$ cat config.mk
export PLATFORM = asap7
export DESIGN_NAME = deserializer
export DESIGN_NICKNAME = d
export VERILOG_FILES = /design/src/rtl/deserializer_pkg.sv /design/src/rtl/deser_shift_reg.sv /design/src/rtl/deserializer.sv
export SDC_FILE = /design/constraint.sdc
export NUM_CORES = 1
export LEC_CHECK = 0
export BUFFER_PORTS_ARGS = -buffer_cell BUFx2_ASAP7_75t_R
export CAP_MARGIN = 20
export CORE_UTILIZATION = 49
export CORNER = BC
export CTS_CLUSTER_DIAMETER = 30
export DETAILED_ROUTE_END_ITERATION = 16
export PLACE_DENSITY = 0.75
export RECOVER_POWER = 25
export REMOVE_ABC_BUFFERS = 1
export SETUP_SLACK_MARGIN = 30.0
export SYNTH_ARGS = -nofsm -noshare
export SYNTH_HDL_FRONTEND = slang
export SYNTH_SLANG_ARGS = --single-unit
$ cat constraint.sdc
# times in ps, capacitances in fF
create_clock -name clock_100k -period 160 [get_ports clock_100k]
set_input_delay 8 -clock clock_100k [delete_from_list [all_inputs] [get_ports clock_100k]]
set_output_delay 8 -clock clock_100k [all_outputs]
set_load 0.5 [all_outputs]
$ cat src/rtl/deserializer_pkg.sv
// Shared types and defaults for the serial-to-parallel deserializer.
package deserializer_pkg;

   typedef enum logic {
      RECEIVE = 1'b0,
      HOLD    = 1'b1
   } deser_state_e;

   localparam int DESER_WIDTH_DEFAULT = 8;

endpackage

$ cat src/rtl/deser_shift_reg.sv
// MSB-first shift register with shift enable and synchronous clear (clear wins).
module deser_shift_reg #(
   parameter int WIDTH = 8
) (
   input  logic             clock_100k,
   input  logic             clr,
   input  logic             shift_en,
   input  logic             din,
   output logic [WIDTH-1:0] q
);

   logic [WIDTH-1:0] q_q, q_d;

   always_comb begin
      q_d = q_q;
      if (clr)
         q_d = '0;
      else if (shift_en)
         q_d = {q_q[WIDTH-2:0], din};
   end

   always_ff @(posedge clock_100k)
      q_q <= q_d;

   assign q = q_q;

endmodule

$ cat src/rtl/deserializer.sv
// Collects WIDTH strobed serial bits (MSB first) into a word, then holds it until ack_in.
module deserializer
   import deserializer_pkg::*;
#(
   parameter int WIDTH = DESER_WIDTH_DEFAULT
) (
   input  logic             clock_100k,
   input  logic             reset,
   input  logic             data_in,
   input  logic             write_in,
   input  logic             ack_in,
   output logic [WIDTH-1:0] data_out,
   output logic             data_ready,
   output logic             status_out
);

   localparam int CW = (WIDTH > 1) ? $clog2(WIDTH) : 1;
   localparam logic [CW-1:0] LAST = CW'(WIDTH - 1);

   deser_state_e     state_q, state_d;
   logic [CW-1:0]    bit_cnt_q, bit_cnt_d;
   logic [WIDTH-1:0] data_out_q, data_out_d;
   logic             data_ready_q, data_ready_d;
   logic             status_q, status_d;
   logic             sr_clr, sr_shift;
   logic [WIDTH-1:0] sr_q;

   deser_shift_reg #(.WIDTH(WIDTH)) u_shift (
      .clock_100k (clock_100k),
      .clr        (sr_clr),
      .shift_en   (sr_shift),
      .din        (data_in),
      .q          (sr_q)
   );

   always_comb begin
      state_d      = state_q;
      bit_cnt_d    = bit_cnt_q;
      data_out_d   = data_out_q;
      data_ready_d = data_ready_q;
      status_d     = status_q;
      sr_clr       = 1'b0;
      sr_shift     = 1'b0;
      case (state_q)
         RECEIVE: begin
            if (write_in) begin
               if (bit_cnt_q == LAST) begin
                  // Last bit bypasses the shift register so the word lands on this edge.
                  data_out_d   = {sr_q[WIDTH-2:0], data_in};
                  data_ready_d = 1'b1;
                  status_d     = 1'b1;
                  bit_cnt_d    = '0;
                  sr_clr       = 1'b1;
                  state_d      = HOLD;
               end else begin
                  sr_shift  = 1'b1;
                  bit_cnt_d = bit_cnt_q + 1'b1;
               end
            end
         end
         HOLD: begin
            if (ack_in) begin
               data_ready_d = 1'b0;
               status_d     = 1'b0;
               state_d      = RECEIVE;
            end
         end
         default: state_d = RECEIVE;
      endcase
      if (reset) begin
         state_d      = RECEIVE;
         bit_cnt_d    = '0;
         data_out_d   = '0;
         data_ready_d = 1'b0;
         status_d     = 1'b0;
         sr_clr       = 1'b1;
         sr_shift     = 1'b0;
      end
   end

   always_ff @(posedge clock_100k) begin
      state_q      <= state_d;
      bit_cnt_q    <= bit_cnt_d;
      data_out_q   <= data_out_d;
      data_ready_q <= data_ready_d;
      status_q     <= status_d;
   end

   assign data_out   = data_out_q;
   assign data_ready = data_ready_q;
   assign status_out = status_q;

endmodule

==> results of run 1 <==
## layer usage
metal | GRT usage | up-vias
M2 | 0.104 | 440
M7 | 0 | -
M6 | 0 | 0
M1 | - | 352
M4 | 0.0128 | 12
M5 | 0.0357 | 0
M3 | 0.0951 | 36
## final cells by class
cell class | instances | area share
Inverter | 18 | 0.0500
Clock inverter | 1 | 0.00463
Timing Repair Buffer | 30 | 0.160
Tap cell | 36 | 0.0667
Multi-Input combinational cell | 43 | 0.334
Sequential cell | 20 | 0.371
Clock buffer | 3 | 0.0139
## per-stage QoR
| step | std cells | utilization | cell area, sq um | hold slack, ps |
|---|---|---|---|---|
| 5_1_grt | 151 | 0.659 | 15.7 | 1.45 |
| 4_1_cts | 147 | 0.642 | 15.3 | 2.21 |
| 6_report | 151 | 0.659 | 15.7 | 2.31 |
| 3_5_place_dp | 137 | 0.600 | 14.3 | 31.2 |
| 3_3_place_gp | 137 | 0.600 | 14.3 | 31.4 |
| 2_1_floorplan | 79 | - | 11.6 | 17.8 |
## cells in the mapped netlist, drive strengths merged
cell type   n
OA211       9
INV        18
AOI21       1
NOR3        1
BUF         6
OR3        10
OR4         1
XOR2        1
AOI221      6
OAI21       2
AND4        1
NOR2        2
AND3        1
DFFHQN     20
NAND2       1
AND2        1
OA21        4
## worst reg2reg max path: stages, from the launching register on
cell                  delay [ps]
DFFHQNx1_ASAP7_75t_R          44
OR3x2_ASAP7_75t_R             36
OR3x4_ASAP7_75t_R             35
OA211x2_ASAP7_75t_R           26
## placed cells by master, fill, tap and decap left out
master,n
BUFx2_ASAP7_75t_R,18
OA211x2_ASAP7_75t_R,9
NOR2x1_ASAP7_75t_R,2
NOR3x1_ASAP7_75t_R,1
DFFHQNx1_ASAP7_75t_R,20
NAND2x2_ASAP7_75t_R,1
AOI21x1_ASAP7_75t_R,1
AND4x2_ASAP7_75t_R,1
AOI221x1_ASAP7_75t_R,6
AND3x1_ASAP7_75t_R,1
OR3x2_ASAP7_75t_R,2
XOR2x2_ASAP7_75t_R,1
INVx3_ASAP7_75t_R,1
OA21x2_ASAP7_75t_R,4
OAI21x1_ASAP7_75t_R,2
OR3x1_ASAP7_75t_R,8
OR4x1_ASAP7_75t_R,1
BUFx6f_ASAP7_75t_R,2
OR3x4_ASAP7_75t_R,1
BUFx3_ASAP7_75t_R,13
NOR2x2_ASAP7_75t_R,1
AND2x2_ASAP7_75t_R,1
INVx1_ASAP7_75t_R,18
## worst paths after layout
path	start	cells after the start	endpoint
min	ack_in	4	state_q
max reg2reg	bit_cnt_q[0]	3	data_out[0]
max	bit_cnt_q[0]	3	data_out[0]
min reg2reg	u_shift.q[0]	1	u_shift.q[1]
## state kept, by name, indices dropped and copies added (netlist names)
signal	count
bit_cnt_q	3
status_out	1
state_q	1
u_shift.q	7
data_out	8
## power breakdown
group | switching (mW) | leakage, nW | internal (mW)
Combinational | 0.0203 | 6.23 | 0.0212
Clock | 0.0614 | 0.179 | 0.0291
Sequential | 0.00641 | 3.26 | 0.196
Total | 0.0881 | 9.66 | 0.246
## logic make-up after synthesis
| family | Yosys count | share of synthesized area |
|---|---|---|
| buffers and inverters | 24 | 0.112 |
| AO/OA/AOI/OAI | 22 | 0.250 |
| flip-flops | 20 | 0.481 |
| AND/OR/NAND/NOR | 18 | 0.144 |
| XOR/XNOR | 1 | 0.0132 |
## what timing repair did
action / CTS / global route
hold buffers: 1 / 0
setup buffers: 4 / 3
hold endpoints to repair: 1 / 0
setup endpoints to repair: 18 / 19
cloned: 1 / 1
gates resized for setup: 4 / 1
pin swaps: 6 / 14
==> run summary, run 1 <==
=====================================================================================
Routed via count                                                                  840
Effective utilization at floorplan                                              0.508
DRT Wirelength                                                                 188 um
Count of max-cap constraint violations                                              0
Highest cell delay on the worst timing path                                     44 ps
Top cell family by delay on the critical path                            simple AND/OR/NAND/NOR gates
Die X-Extent                                                                  6.98 um
RSZ-0062 raised after global routing                                             true
Worst relative slew slack                                                       0.837
Net total in the final layout                                                     121
Multi-input gate area                                                      5.25 sq um
Area taken by flip-flops and latches                                       5.83 sq um
Area of the core                                                           23.9 sq um
Crit path buf inv count                                                             0
Per-cell routed wire length                                                   1.25 um
TritonCTS Sinks                                                                    20
Reported leakage power                                                        9.66 nW
Vias in the first global route                                                    778
Biggest area consumer among synthesized cells                            DFFHQNx1_ASAP7_75t_R
Maximum fanout along the worst path                                                 7
Count of final setup violators                                                      0
DRT M2 WL                                                                       76 um
Transition time at the pin with the least slew margin                         52.1 ps
Mean cell area of the mapped netlist                                      0.143 sq um
Initial detailed-routing violation count                                           22
Post-detailed-route DRC marker count                                                0
Slowest CP cell                                                          DFFHQNx1_ASAP7_75t_R
I/O pin count                                                                      15
Startpoint kind of the worst setup timing path                               register
Gate Count Post-Synth                                                              85
Fill cell instance count of the final layout                                      112
Total negative slack                                                             0 ps
Post-Place Worst Slack                                                        12.8 ps
Via-to-Cell Ratio                                                                5.56
Worst R2R Setup Slack                                                           22 ps
Highest routing layer actually used                                                M5
Diode count                                                                         0
Number of levels the H-tree was split into                                          1
Standard-cell row count                                                            18
Count of final max-slew check failures                                              0
Maximum operating frequency                                                  7220 MHz
Share of synthesized area occupied by flip-flops and latches                    0.481
Netlist area before placement                                              12.1 sq um
Detailed placement HPWL                                                        135 um
Wire length of the first global-routing pass                                   312 um
Kind of path behind the tightest hold check                              input port to register
Critical Path RT                                                               196 ps
Number of buffers created by CTS                                                    3
Type of the worst setup path                                             register to register
Wire length on M4                                                               11 um
Synth Warn #                                                                        1
Synthesized flop and latch total                                                   20
Global routing usage summed across all routing layers                          0.0501
Buffer cell driving the clock tree root                                  BUFx2_ASAP7_75t_R
Power per standard cell area                                             21,200 nW/um^2
Period utilisation layout                                                       0.865
Clock-pin slew of the registers on the worst-case setup and hold paths          27 ps
Total die area                                                             48.7 sq um
Area growth from synthesis to layout                                            29.7%
Clock latency of the later-clocked register in the worst-skew pair              35 ps
Die Y-Extent                                                                  6.98 um
Number of port buffers                                                             14
TritonCTS clock tree                                                            built
Final clock skew                                                              3.36 ps
Global route total overflow                                                         0
Maximum number of buffers from clock root to sink                                   2
Worst-case setup margin in the final layout                                   21.5 ps
Number of hold violations in the final report                                       0
Data arrival time of the critical path                                         175 ps
Result of the run                                                        finished clean
Nature of the critical path endpoint                                         register
Share of the synthesized area in the top cell type                              0.481
Critical path, cell by cell                                              OR3x2 > OR3x4 > OA211x2
Post-route minimum period                                                      138 ps
Distinct cells, synth                                                              22
Pre-Repair DR Iteration Count                                                       4
Leading post-synthesis cells by cell area                                DFFHQNx1_ASAP7_75t_R, AOI221x1_ASAP7_75t_R, OA211x2_ASAP7_75t_R
Share of layout cells above drive strength 1                                    0.478
Worst ir drop on vdd                                                        0.00893 V
Final ANT Viol Nets                                                                 0
Sum of M3 wire segment lengths after detailed routing                           88 um
RePlAce Congestion                                                              0.457
Power consumption                                                              334 uW
Pin count of the biggest net entering global routing                               15
=====================================================================================
No activity file was read; power rests on OpenSTA's default activity.
==> run 2, diff against run 1 <==
Settings changed: SETUP_SLACK_MARGIN 30.0 to 20.0.
==> run 2 against run 1 <==
Compared with the run above:
- clock skew rose by 0.054 ps
- register-to-register slack barely moved
- via count fell by 4.3%
- cell count shrank 4.0%
- total power shrank 1.3%
- sequential cell count did not move
- cell area decreased by 4.2%
- critical path type unchanged
- critical endpoint unchanged
- largest cell class unchanged
- largest power group unchanged
==> run summary, run 2 (synthesis results as in run 1) <==
=====================================================================================
Area growth from synthesis to layout                                            24.3%   was 29.7%
Worst R2R Setup Slack                                                           21 ps   was 22 ps
Vias in the first global route                                                    761   was 778
Area of the core                                                           23.9 sq um   unchanged
Crit path buf inv count                                                             0   unchanged
Hold-critical path depth                                                            4   unchanged
Per-cell routed wire length                                                   1.22 um   was 1.25 um
RSZ-0062 raised after global routing                                             true   unchanged
Count of final setup violators                                                      0   unchanged
Number of hold violations in the final report                                       0   unchanged
Crit Reg-Reg Endpoint                                                     data_out[0]   unchanged
Initial detailed-routing violation count                                           44   was 22
Final ANT Viol Nets                                                                 0   unchanged
Routed via count                                                                  804   was 840
Power consumption                                                              330 uW   was 334 uW
Clock-pin slew of the registers on the worst-case setup and hold paths          27 ps   about the same
Pre-Repair DR Iteration Count                                                       2   was 4
Count of max-cap constraint violations                                              0   unchanged
Slowest CP cell                                                          DFFHQNx1_ASAP7_75t_R   unchanged
Number of buffers created by CTS                                                    3   unchanged
TritonCTS Sinks                                                                    20   unchanged
Total die area                                                             48.7 sq um   unchanged
Nature of the critical path endpoint                                         register   unchanged
Highest cell delay on the worst timing path                                     45 ps   was 44 ps
Number of port buffers                                                             14   unchanged
Worst Hold Endpoint                                                           state_q   unchanged
Multi-input gate area                                                      5.15 sq um   was 5.25 sq um
Diode count                                                                         0   unchanged
Effective utilization at floorplan                                              0.508   unchanged
Leading cell types in the layout, fill and taps excluded                 DFFHQNx1_ASAP7_75t_R, INVx1_ASAP7_75t_R, BUFx2_ASAP7_75t_R   unchanged
Leading cell type in the layout, fill and taps excluded                  DFFHQNx1_ASAP7_75t_R   unchanged
Type of the worst setup path                                             register to register   unchanged
TritonCTS clock tree                                                            built   unchanged
Transition time at the pin with the least slew margin                         51.7 ps   was 52.1 ps
Final clock skew                                                              3.42 ps   was 3.36 ps
Maximum operating frequency                                                  7180 MHz   was 7220 MHz
Share of layout cells above drive strength 1                                    0.450   was 0.478
Data arrival time of the critical path                                         176 ps   was 175 ps
Detailed placement HPWL                                                        135 um   unchanged
DRT Wirelength                                                                 177 um   was 188 um
Die Y-Extent                                                                  6.98 um   unchanged
Maximum number of buffers from clock root to sink                                   2   unchanged
Net total in the final layout                                                     115   was 121
Startpoint kind of the worst setup timing path                               register   unchanged
GR Util M2                                                                      0.101   was 0.104
Worst reg2reg startpoint                                                 bit_cnt_q[2]   was bit_cnt_q[0]
Critical Path RT                                                               197 ps   was 196 ps
Global route total overflow                                                         0   unchanged
Worst-case hold slack                                                         2.15 ps   was 2.31 ps
Layer with the highest usage                                                       M2   unchanged
Global routing usage on M3                                                     0.0925   was 0.0951
Area taken by flip-flops and latches                                       5.83 sq um   unchanged
Global routing usage summed across all routing layers                          0.0490   was 0.0501
Number of cells on the worst reg-to-reg path                                        3   unchanged
RePlAce Congestion                                                              0.457   unchanged
Maximum fanout along the worst path                                                 6   was 7
Critical path, cell by cell                                              OR3x2 > OR3x4 > OA211x2   unchanged
Fill cell instance count of the final layout                                      112   unchanged
Period utilisation layout                                                       0.870   was 0.865
I/O pin count                                                                      15   unchanged
Post-detailed-route DRC marker count                                                0   unchanged
Worst ir drop on vdd                                                        0.00942 V   was 0.00893 V
Power per standard cell area                                             21,900 nW/um^2   was 21,200 nW/um^2
Via-to-Cell Ratio                                                                5.54   was 5.56
M4 layer usage reported by global route                                        0.0128   unchanged
Post-route minimum period                                                      139 ps   was 138 ps
Result of the run                                                        finished clean   unchanged
Standard-cell row count                                                            18   unchanged
Count of final max-slew check failures                                              0   unchanged
Pin count of the biggest net entering global routing                               15   unchanged
Reported leakage power                                                        8.91 nW   was 9.66 nW
Wire length of the first global-routing pass                                   307 um   was 312 um
Critical path startpoint                                                 bit_cnt_q[2]   was bit_cnt_q[0]
Number of levels the H-tree was split into                                          1   unchanged
Number of cells on the critical path                                                3   unchanged
Buffer cell driving the clock tree root                                  BUFx2_ASAP7_75t_R   unchanged
Clock latency of the later-clocked register in the worst-skew pair              35 ps   about the same
Die X-Extent                                                                  6.98 um   unchanged
Worst relative slew slack                                                       0.838   was 0.837
Number of flip-flops in the largest register                                        8   unchanged
Top cell family by delay on the critical path                            simple AND/OR/NAND/NOR gates   unchanged
Startpoint of the tightest hold check path                                     ack_in   unchanged
Kind of path behind the tightest hold check                              input port to register   unchanged
=====================================================================================
run 2: cell types whose count changed in the layout (fill, tap and decap cells not counted):
| cell | before | now |
|---|---|---|
| OR3x2_ASAP7_75t_R | 2 | 1 |
| BUFx3_ASAP7_75t_R | 13 | 10 |
| BUFx6f_ASAP7_75t_R | 2 | 0 |
| OR3x1_ASAP7_75t_R | 8 | 9 |
| NOR2x1_ASAP7_75t_R | 2 | 1 |
run 2: how the worst max path moves through the flow:
stage	to
CTS	data_out[0]
global placement	data_out[0]
floorplan	data_out[0]
finish	data_out[0]
global route	data_out[0]
detailed placement	data_out[5]
run 2: area by class of cell:
type,instances,area share
clock buffers,3,0.0145
inverters,18,0.0522
well taps,36,0.0696
flip-flops and latches,20,0.387
repair buffers,25,0.131
multi-input cells,42,0.341
clock inverters,1,0.00484
run 2: tightest hold or removal path, cell delays in order:
cell and delay [ps]:
BUFx2_ASAP7_75t_R 10, BUFx2_ASAP7_75t_R 12, NOR2x1_ASAP7_75t_R 6, OA21x2_ASAP7_75t_R 15
run 2: power breakdown:
| group | switching [mW] | internal (mW) | total (mW) | leakage (nW) |
|---|---|---|---|---|
| registers | 0.00675 | 0.196 | 0.202 | 3.26 |
| logic | 0.0186 | 0.0176 | 0.0363 | 5.48 |
| clock network | 0.0618 | 0.0291 | 0.0909 | 0.179 |
run 2: metal layers:
metal	routed length (um)	up-vias
M1	-	339
M2	76	421
M3	82	32
M4	6	12
M5	11	0
M6	0	0
M7	0	-
run 2: through the flow:
stage / instances / util / area [sq um] / worst slack (ps) / setup TNS (ps)
after detailed placement: 137 / 0.600 / 14.3 / 12.8 / 0
after floorplan: 79 / - / 11.6 / -26.1 / -253
final: 145 / 0.631 / 15.1 / 20.7 / 0
after global placement: 137 / 0.600 / 14.3 / 13.9 / 0
after CTS: 144 / 0.628 / 15.0 / 20.4 / 0
after global routing: 145 / 0.631 / 15.1 / 17.3 / 0
run 2: what timing repair did:
action	CTS	global route
pin swaps	2	1
hold buffers	1	0
setup buffers	1	1
hold endpoints to repair	1	0
gates cloned	1	0
setup endpoints to repair	18	2
gates resized for setup	2	0
==> run 3, diff against run 2 <==
Settings changed: CORE_ASPECT_RATIO set to 1.5.
==> run 3 against run 2 <==
Compared with the run above:
- die area up 0.84%
- critical path type unchanged
- core utilization up 3.1 points
- via count up 3.1%
- critical endpoint unchanged
- first-iteration DRC count down 89%
- sequential power about the same
- combinational power up 12%
==> run summary, run 3 (synthesis results as in run 1) <==
=====================================================================================
Leading cell types in the layout, fill and taps excluded                 DFFHQNx1_ASAP7_75t_R, INVx1_ASAP7_75t_R, BUFx2_ASAP7_75t_R   unchanged
Pre-Repair DR Iteration Count                                                       2   unchanged
Worst relative slew slack                                                       0.835   was 0.838
Top cell family by delay on the critical path                            simple AND/OR/NAND/NOR gates   unchanged
Nature of the critical path endpoint                                         register   unchanged
Effective utilization at floorplan                                              0.511   was 0.508
Leading cell type in the layout, fill and taps excluded                  DFFHQNx1_ASAP7_75t_R   unchanged
Routed via count                                                                  829   was 804
Pin count of the biggest net entering global routing                               15   unchanged
Per-cell routed wire length                                                   1.25 um   was 1.22 um
Number of hold violations in the final report                                       0   unchanged
RSZ-0062 raised after global routing                                             true   unchanged
TritonCTS Sinks                                                                    20   unchanged
Worst-case hold slack                                                         4.53 ps   was 2.15 ps
Global routing usage summed across all routing layers                          0.0542   was 0.0490
Count of max-cap constraint violations                                              0   unchanged
Data arrival time of the critical path                                         175 ps   was 176 ps
Area of the core                                                           23.7 sq um   was 23.9 sq um
Final clock skew                                                              2.11 ps   was 3.42 ps
Reported leakage power                                                        9.38 nW   was 8.91 nW
Die Y-Extent                                                                  8.09 um   was 6.98 um
Clock latency of the later-clocked register in the worst-skew pair              34 ps   was 35 ps
Post-route minimum period                                                      139 ps   about the same
Design Area, Final                                                         15.7 sq um   was 15.1 sq um
Kind of path behind the tightest hold check                              input port to register   unchanged
Net total in the final layout                                                     119   was 115
Post-detailed-route DRC marker count                                                0   unchanged
Share of layout cells above drive strength 1                                    0.469   was 0.450
Wire length of the first global-routing pass                                   341 um   was 307 um
Maximum operating frequency                                                  7180 MHz   about the same
Number of levels the H-tree was split into                                          1   unchanged
Worst ir drop on vdd                                                        0.00799 V   was 0.00942 V
Die X-Extent                                                                  6.06 um   was 6.98 um
Slowest CP cell                                                          DFFHQNx1_ASAP7_75t_R   unchanged
Critical Path RT                                                               196 ps   was 197 ps
Number of port buffers                                                             14   unchanged
RePlAce Congestion                                                              0.466   was 0.457
Startpoint kind of the worst setup timing path                               register   unchanged
Initial detailed-routing violation count                                            5   was 44
I/O pin count                                                                      15   unchanged
Via-to-Cell Ratio                                                                5.28   was 5.54
DRT Wirelength                                                                 196 um   was 177 um
Post-detailed-placement cell area                                          14.5 sq um   was 14.3 sq um
Area growth from synthesis to layout                                            29.6%   was 24.3%
Buffer cell driving the clock tree root                                  BUFx2_ASAP7_75t_R   unchanged
Number of buffers created by CTS                                                    3   unchanged
Count of final setup violators                                                      0   unchanged
Transition time at the pin with the least slew margin                         52.8 ps   was 51.7 ps
TritonCTS clock tree                                                            built   unchanged
Type of the worst setup path                                             register to register   unchanged
Detailed placement HPWL                                                        136 um   was 135 um
Power per standard cell area                                             21,700 nW/um^2   was 21,900 nW/um^2
Crit path buf inv count                                                             0   unchanged
Period utilisation layout                                                       0.871   was 0.870
Global route total overflow                                                         0   unchanged
Cell count after placement                                                        144   was 137
Maximum fanout along the worst path                                                 6   unchanged
Final ANT Viol Nets                                                                 0   unchanged
Post-route non-filler standard cell count                                         157   was 145
Critical path, cell by cell                                              OR3x2 > OR3x4 > OA211x2   unchanged
Result of the run                                                        finished clean   unchanged
Vias in the first global route                                                    849   was 761
Highest cell delay on the worst timing path                                     44 ps   was 45 ps
Clock-pin slew of the registers on the worst-case setup and hold paths          25 ps   was 27 ps
Diode count                                                                         0   unchanged
Number of flip-flops in the largest register                                        8   unchanged
Standard-cell row count                                                            22   was 18
Maximum number of buffers from clock root to sink                                   2   unchanged
Total die area                                                             49.1 sq um   was 48.7 sq um
Count of final max-slew check failures                                              0   unchanged
=====================================================================================
run 3: area by class of cell:
cell class | instances | area, sq um
tap | 44 | 1.28
timing repair buffer | 29 | 2.38
clock buffer | 4 | 0.335
inverter | 18 | 0.787
fill | 131 | 8.02
multi-input combinational | 42 | 5.10
sequential | 20 | 5.83
run 3: layer usage:
| layer | wire (um) | GRT usage |
|---|---|---|
| M2 | 70 | 0.0989 |
| M4 | 11 | 0.0179 |
| M5 | 8 | 0.0272 |
| M6 | 0 | 0 |
| M3 | 106 | 0.118 |
| M7 | 0 | 0 |
run 3: repair_timing:
item,CTS,global route
setup endpoints to repair,17,9
setup buffers,4,3
gates cloned,1,0
hold buffers,1,0
gates resized for setup,1,1
pin swaps,1,1
hold endpoints to repair,1,0
run 3: tightest hold or removal path: stages:
cell and delay (ps):
BUFx2_ASAP7_75t_R 10, BUFx2_ASAP7_75t_R 13, NOR2x1_ASAP7_75t_R 6, OA21x2_ASAP7_75t_R 16
run 3: where the power goes:
part | internal [mW] | switching (mW) | leakage [nW] | total [mW]
Sequential | 0.195 | 0.00644 | 3.26 | 0.202
Clock | 0.0405 | 0.0582 | 0.217 | 0.0987
Combinational | 0.0205 | 0.0201 | 5.91 | 0.0407
run 3: worst paths after layout:
| path | start | endpoint | slack (ps) | cells after the start |
|---|---|---|---|---|
| min | ack_in | state_q | 5 | 4 |
| min reg2reg | u_shift.q[0] | u_shift.q[1] | 40 | 1 |
| max reg2reg | bit_cnt_q[2] | data_out[0] | 21 | 3 |
| max | bit_cnt_q[2] | data_out[0] | 21 | 3 |
run 3: stage by stage:
stage               power (mW)  TNS (ps)   util  setup WS, ps
floorplan                0.231      -253      -         -26.1
global placement         0.243         0  0.612          8.09
detailed placement       0.243         0  0.612          5.42
CTS                      0.339         0  0.650          21.3
global route             0.348         0  0.662          17.7
finish                   0.341         0  0.662          20.7
